`src/rtl/input_buff_defs.sv`:
```
// Shared definitions for the multi-channel serial capture buffer.
// Holds the capture FSM state encoding and the sample-index width helper
// used by both the top level and the per-channel capture slice.
package input_buff_defs;

  // Capture FSM: IDLE waits for start, CAPTURE takes one bit per channel per ena.
  typedef enum logic {
    IDLE    = 1'b0,
    CAPTURE = 1'b1
  } state_t;

  // Width of the sample index: ceil(log2(n)), never narrower than one bit.
  function automatic int ndata_log(input int n);
    return (n <= 2) ? 1 : $clog2(n);
  endfunction

endpackage

```
`src/rtl/capture_chan.sv`:
```
// One channel of the serial capture buffer: shift-free bit capture plus frame hold register.
// Latency: a sample lands in the capture register on the ena edge; hold loads on the completion edge.
// Backpressure: none locally; the parent decides when the hold register may be overwritten.
//
// Ports:
//   clk, rst    clock, asynchronous active-low reset
//   init        reload capture register with the INIT pattern
//   sample      write bit_in into capture bit [idx]
//   idx         sample index of the bit being written
//   bit_in      serial data bit for this channel
//   load_hold   copy the frame (including a same-cycle sample) into the hold register
//   dout        held frame, bit i = sample i
module capture_chan
  import input_buff_defs::*;
#(
  parameter int   NDATA = 128,
  parameter logic INIT  = 1'b0,
  localparam int  IW    = ndata_log(NDATA)
) (
  input  logic             clk,
  input  logic             rst,
  input  logic             init,
  input  logic             sample,
  input  logic [IW-1:0]    idx,
  input  logic             bit_in,
  input  logic             load_hold,
  output logic [NDATA-1:0] dout
);

  logic [NDATA-1:0] cap_q;
  logic [NDATA-1:0] hold_q;
  logic [NDATA-1:0] frame;

  // Frame as it will look after this edge's sample, so the final sample of a
  // frame reaches the hold register on the same edge it is captured.
  always_comb begin
    frame = cap_q;
    if (sample) begin
      frame[idx] = bit_in;
    end
  end

  always_ff @(posedge clk or negedge rst) begin
    if (!rst) begin
      cap_q  <= {NDATA{INIT}};
      hold_q <= {NDATA{INIT}};
    end else begin
      // init wins over sample: an abort or frame completion discards the bit.
      if (init) begin
        cap_q <= {NDATA{INIT}};
      end else if (sample) begin
        cap_q <= frame;
      end
      if (load_hold) begin
        hold_q <= frame;
      end
    end
  end

  assign dout = hold_q;

endmodule

```
`src/rtl/multi_input_buff.sv`:
```
// Multi-channel serial capture buffer: NCH serial inputs captured NDATA bits deep into a held frame.
// Latency: dout_valid rises one cycle after the final sample of a frame.
// Backpressure: valid/ready on dout; a frame completing while dout is unconsumed is dropped and flags overrun.
//
// Ports:
//   clk, rst      clock, asynchronous active-low reset
//   start         begin (or restart) a frame capture
//   cont          restart capture automatically after each completed frame
//   ena           sample strobe, one bit per channel per strobe while capturing
//   din           serial data, bit c = channel c
//   dout          held frame, [c*NDATA +: NDATA] = channel c, bit i = sample i
//   dout_valid    dout holds a completed, unconsumed frame
//   dout_ready    consumer accepts dout
//   busy          capture in progress
//   cnt           index of the next sample to be written
//   overrun       sticky: a completed frame was discarded (cleared by start from IDLE)
module multi_input_buff
  import input_buff_defs::*;
#(
  parameter int   NCH       = 4,
  parameter int   NDATA     = 128,
  parameter logic REF_INIT  = 1'b1,
  parameter logic SIG_INIT  = 1'b0,
  localparam int  NDATA_LOG = ndata_log(NDATA)
) (
  input  logic                 clk,
  input  logic                 rst,
  input  logic                 start,
  input  logic                 cont,
  input  logic                 ena,
  input  logic [NCH-1:0]       din,
  output logic [NCH*NDATA-1:0] dout,
  output logic                 dout_valid,
  input  logic                 dout_ready,
  output logic                 busy,
  output logic [NDATA_LOG-1:0] cnt,
  output logic                 overrun
);

  localparam logic [NDATA_LOG-1:0] LAST = NDATA_LOG'(NDATA - 1);

  state_t               state;
  logic [NDATA_LOG-1:0] cnt_q;
  logic                 valid_q;
  logic                 overrun_q;

  logic capturing;
  logic sample;
  logic complete;
  logic accept;
  logic load_init;

  assign capturing = (state == CAPTURE);

  // start outranks ena: an aborting start never lets its sample count or
  // complete a frame.
  assign sample   = capturing && ena && !start;
  assign complete = sample && (cnt_q == LAST);

  // Consumer taking the old frame on the same edge frees the hold register.
  assign accept   = complete && (!valid_q || dout_ready);

  // Reload the init pattern whenever a new frame begins: start from any
  // state, or completion (ready for a continuous-mode restart; harmless
  // when returning to IDLE since the next start reloads anyway).
  assign load_init = start || complete;

  always_ff @(posedge clk or negedge rst) begin
    if (!rst) begin
      state     <= IDLE;
      cnt_q     <= '0;
      valid_q   <= 1'b0;
      overrun_q <= 1'b0;
    end else begin
      case (state)
        IDLE: begin
          if (start) begin
            state     <= CAPTURE;
            cnt_q     <= '0;
            overrun_q <= 1'b0;
          end
        end
        CAPTURE: begin
          if (start) begin
            cnt_q <= '0;
          end else if (ena) begin
            if (cnt_q == LAST) begin
              cnt_q <= '0;
              if (!cont) begin
                state <= IDLE;
              end
              if (valid_q && !dout_ready) begin
                overrun_q <= 1'b1;
              end
            end else begin
              cnt_q <= cnt_q + 1'b1;
            end
          end
        end
        default: begin
          state <= IDLE;
          cnt_q <= '0;
        end
      endcase

      // Hold-register handshake is independent of start.
      if (accept) begin
        valid_q <= 1'b1;
      end else if (valid_q && dout_ready) begin
        valid_q <= 1'b0;
      end
    end
  end

  genvar c;
  generate
    for (c = 0; c < NCH; c++) begin : g_chan
      capture_chan #(
        .NDATA (NDATA),
        .INIT  ((c == 0) ? REF_INIT : SIG_INIT)
      ) u_chan (
        .clk       (clk),
        .rst       (rst),
        .init      (load_init),
        .sample    (sample),
        .idx       (cnt_q),
        .bit_in    (din[c]),
        .load_hold (accept),
        .dout      (dout[c*NDATA +: NDATA])
      );
    end
  endgenerate

  assign busy       = capturing;
  assign cnt        = cnt_q;
  assign dout_valid = valid_q;
  assign overrun    = overrun_q;

endmodule

```
`config.mk`:
```
export PLATFORM = ihp-sg13g2
export DESIGN_NAME = multi_input_buff
export DESIGN_NICKNAME = d
export VERILOG_FILES = /design/src/rtl/input_buff_defs.sv /design/src/rtl/capture_chan.sv /design/src/rtl/multi_input_buff.sv
export SDC_FILE = /design/constraint.sdc
export NUM_CORES = 2
export LEC_CHECK = 0
export BUFFER_PORTS_ARGS = -buffer_cell sg13g2_buf_2
export CAP_MARGIN = 30
export CORE_UTILIZATION = 30
export DETAILED_ROUTE_END_ITERATION = 6
export HOLD_SLACK_MARGIN = 0.08
export PLACE_DENSITY = 0.51
export SYNTH_ARGS = -nofsm -noshare
export SYNTH_HDL_FRONTEND = slang
export SYNTH_SLANG_ARGS = --single-unit
```
`constraint.sdc`:
```
create_clock -name clk -period 3.3 [get_ports clk]
set_input_delay 0.495 -clock clk [delete_from_list [all_inputs] [get_ports clk]]
set_output_delay 0.495 -clock clk [all_outputs]
set_load 0.02 [all_outputs]
```
==> run_results.csv <==
group,metric,value,unit
synth,synth.net_count,4986,
clocking,numCtsBuffers,178,
clocking,cts.clk_slew.worst_paths,0.02,ns
worst_setup_path,crit_path_end,"g_chan[3].u_chan.dout[118]",
global_route,track_usage,9.30,%
worst_setup_path,ff2ff_setup_slack,0.71,ns
worst_setup_path,required,3.58,ns
sta,max_freq,386,MHz
sta,drv_slew,0,
worst_setup_path,path_class,"reg2reg",
worst_setup_path,rr_worst_depth,10,
synth,ys_types,35,
placed_design,port_buffers,531,
synth,synth-compound-area-share,18.7,%
clocking,htreeDepth,5,
route,remaining_drc_errors,0,
cells_and_area,nets,5927,
worst_setup_path,endpoint_kind,"register",
clocking,cts_resized,0,
clocking,root_buffer,"buf_16",
route,drt_wl_total,243000,µm
worst_setup_path,crit_path_top_delay_cell,"nand3b_1",
clocking,clock_latency,0.45,ns
sta,layout_min_cycle_time,2.59,ns
synth,synth_comb_area_leader,"compound AO/OA/AOI/OAI gates",
floorplanning,initial_core_util,30.3,%
worst_hold_path,hold_class,"reg2reg",
clocking,max-clock-path-buffers,4,
floorplanning,rows,141,
sta,final_hold_viol_count,0,
power_and_ir_drop,peakVddDrop,6.27,mV
cells_and_area,area_growth,14.3,%
synth,ys_ff_latch,1030,
global_route,grt_pass1_vias,41004,
worst_setup_path,path_depth,10,
placed_design,gp_congestion,0.534,
floorplanning,io_pins,532,
cells_and_area,antenna_cells,0,
outcome,status,"finished, violations left",
route,routedWlPerCell,41.0,µm
global_route,grt_pass1_wl,343000,µm
synth,netlist_area,0.0866,mm²
power_and_ir_drop,p_leak,12300,nW
worst_setup_path,worst-path-buf-inv,6,
floorplanning,nWellTaps,0,
synth,synth-seq-area-share,58.3,%
sta,rsz0062_at_grt,"no",
route,first_pass_iters,5,
route,via_per_inst,6.70,
synth,synthCells,4976,
worst_setup_path,crit_path_frequent_cell,"buf_1",
synth,yosysTopAreaCellShare,58.3,%
synth,synth_xor_area_share,0.134,%
floorplanning,die_h,572,µm
clocking,cts_hold_buf,0,
worst_setup_path,worstPathArrival,2.87,ns
synth,syn_avg_cell_area,17.4,µm²
clocking,cts_setup_buffers,0,
job,maxCapViolCount,0,
worst_setup_path,r2r_end,"g_chan[3].u_chan.dout[118]",
cells_and_area,drive_above_1_share,13.7,%
synth,ys_warn_count,1,
global_route,antenna_found_initial,0,
sta,setup_violations,0,
global_route,overflow,0,
worst_setup_path,critPathTopFamily,"buffers and inverters",
sta,drv_fanout,1,
route,first_iter_violations,2440,
sta,finalClockSkew,0.0355,ns
synth,yosys.area.top_type,"dfrbpq_1",
clocking,cts_tree,"built",
sta,tightest_slew,0.793,ns
synth,synth_simple_gate_area_share,8.69,%
worst_setup_path,cp_slowest_stage_delay,0.38,ns
floorplanning,core,0.286,mm²
placed_design,hpwl,189000,µm
sta,slew_headroom,68.4,%
worst_setup_path,path_cells,"nand3b_1 > buf_1 > buf_1 > nor3_2 > buf_2 > buf_1 > buf_1 > buf_1 > nand4_1 > o21ai_1",
floorplanning,die_width,572,µm
route,vias,39663,
synth,synthMuxAreaShare,0.398,%
power_and_ir_drop,p_per_area,290,mW/mm²
sta,fin_crit_sh,78.5,%
outcome,violations,"fanout limit",
sta,fin_tns_setup,0,ns
worst_setup_path,path_max_fanout,8,
clocking,cts_sinks,1030,
worst_setup_path,worstReg2RegStart,"busy",
worst_setup_path,cp-startpoint,"busy",
synth,synth.area.top_cells,"dfrbpq_1, o21ai_1, a22oi_1",
global_route,grt_max_degree,17,
route,ant_nets,0,
floorplanning,dieArea,0.327,mm²
sta,fin_hold_ws,0.284,ns
worst_setup_path,start_kind,"register",
==> how the worst min path moves through the flow <==
stage	slack (ns)	cells past startpoint	start	endpoint
after floorplan	0.27	2	g_chan[3].u_chan.cap_q[121]	g_chan[3].u_chan.dout[121]
after global placement	0.28	2	g_chan[2].u_chan.dout[39]	g_chan[2].u_chan.dout[39]
after detailed placement	0.28	2	g_chan[0].u_chan.dout[103]	g_chan[0].u_chan.dout[103]
after CTS	0.17	3	din[2]	g_chan[2].u_chan.cap_q[0]
after global routing	0.16	2	g_chan[0].u_chan.cap_q[26]	g_chan[0].u_chan.dout[26]
final	0.28	2	g_chan[0].u_chan.cap_q[24]	g_chan[0].u_chan.dout[24]
==> routing by layer <==
layer | part of all wire [%] | track usage [%] | vias up | routed length [µm]
Metal1 | - | - | 19771 | -
Metal5 | 0.19 | 0.0474 | - | 466
Metal3 | 50 | 16.8 | 871 | 120000
Metal2 | 48 | 20.4 | 18998 | 116000
Metal4 | 2.4 | 0.170 | 23 | 5880
==> synth_stat cells, drive strengths merged <==
cell type	number
a21o	32
a21oi	72
a22oi	516
and2	21
and3	1
and4	1
buf	624
dfrbpq	1030
inv	886
mux2	19
nand2	22
nand2b	13
nand3	67
nand3b	2
nand4	370
nor2	40
nor2b	2
nor3	131
nor4	16
o21ai	1044
or2	40
or3	7
or4	12
xnor2	5
xor2	3
==> worst reg2reg max path, stage delays in order, from the launching register on <==
cell and delay, ns:
dfrbpq_1 0.30, nand3b_1 0.39, buf_1 0.23, buf_1 0.15, nor3_2 0.37, buf_2 0.29
buf_1 0.16, buf_1 0.18, buf_1 0.15, nand4_1 0.15, o21ai_1 0.07
==> per-stage QoR <==
stage          worst slack [ns]  instances  instance area (µm²)  util (%)  power [mW]
6_report                  0.709       5918                98900      34.6        28.7
5_1_grt                   0.455       5918                98900      34.6        29.2
4_1_cts                   0.647       5918                98900      34.6        28.7
3_5_place_dp              0.508       5737                90800      31.8        16.8
3_3_place_gp              0.521       5737                90800      31.8        16.8
2_1_floorplan              1.71       4976                86600         -        16.5
==> cell type report <==
type | count | area [µm²]
repair buffers | 1385 | 11400
flip-flops and latches | 1030 | 50500
fillers | 18196 | 187000
multi-input cells | 2436 | 24200
inverters | 886 | 4820
clock inverters | 2 | 10.9
clock buffers | 179 | 8120
==> flip-flops by register name (all words and copies together), names as in the netlist <==
signal / cells
busy: 1
g_chan.u_chan.cap_q: 508
g_chan.u_chan.dout: 512
overrun: 1
cnt: 7
dout_valid: 1
==> cells in the final DEF, fill, tap and decap left out, types with 67 or more instances in the layout <==
cell type	netlist	final
o21ai_1	1044	1044
dfrbpq_1	1030	1030
inv_1	885	887
buf_1	142	773
buf_2	322	592
a22oi_1	516	516
nand4_1	370	370
buf_16	2	179
nor3_1	128	128
nand3_1	67	67
==> report_power, final <==
group          switching, mW  internal, mW
sequential           0.00750          16.1
clock                   4.04          7.90
combinational          0.459         0.102
total                   4.50          24.1
==> cells by family after synthesis <==
kind of cell | after synthesis
and+or+nand+nor | 745
DFF | 1030
buffers and inverters | 1510
xor gates and xnor gates | 8
muxes | 19
AOI/OAI and AO/OA | 1664
Note: power is estimated with default switching activity, not from simulation.
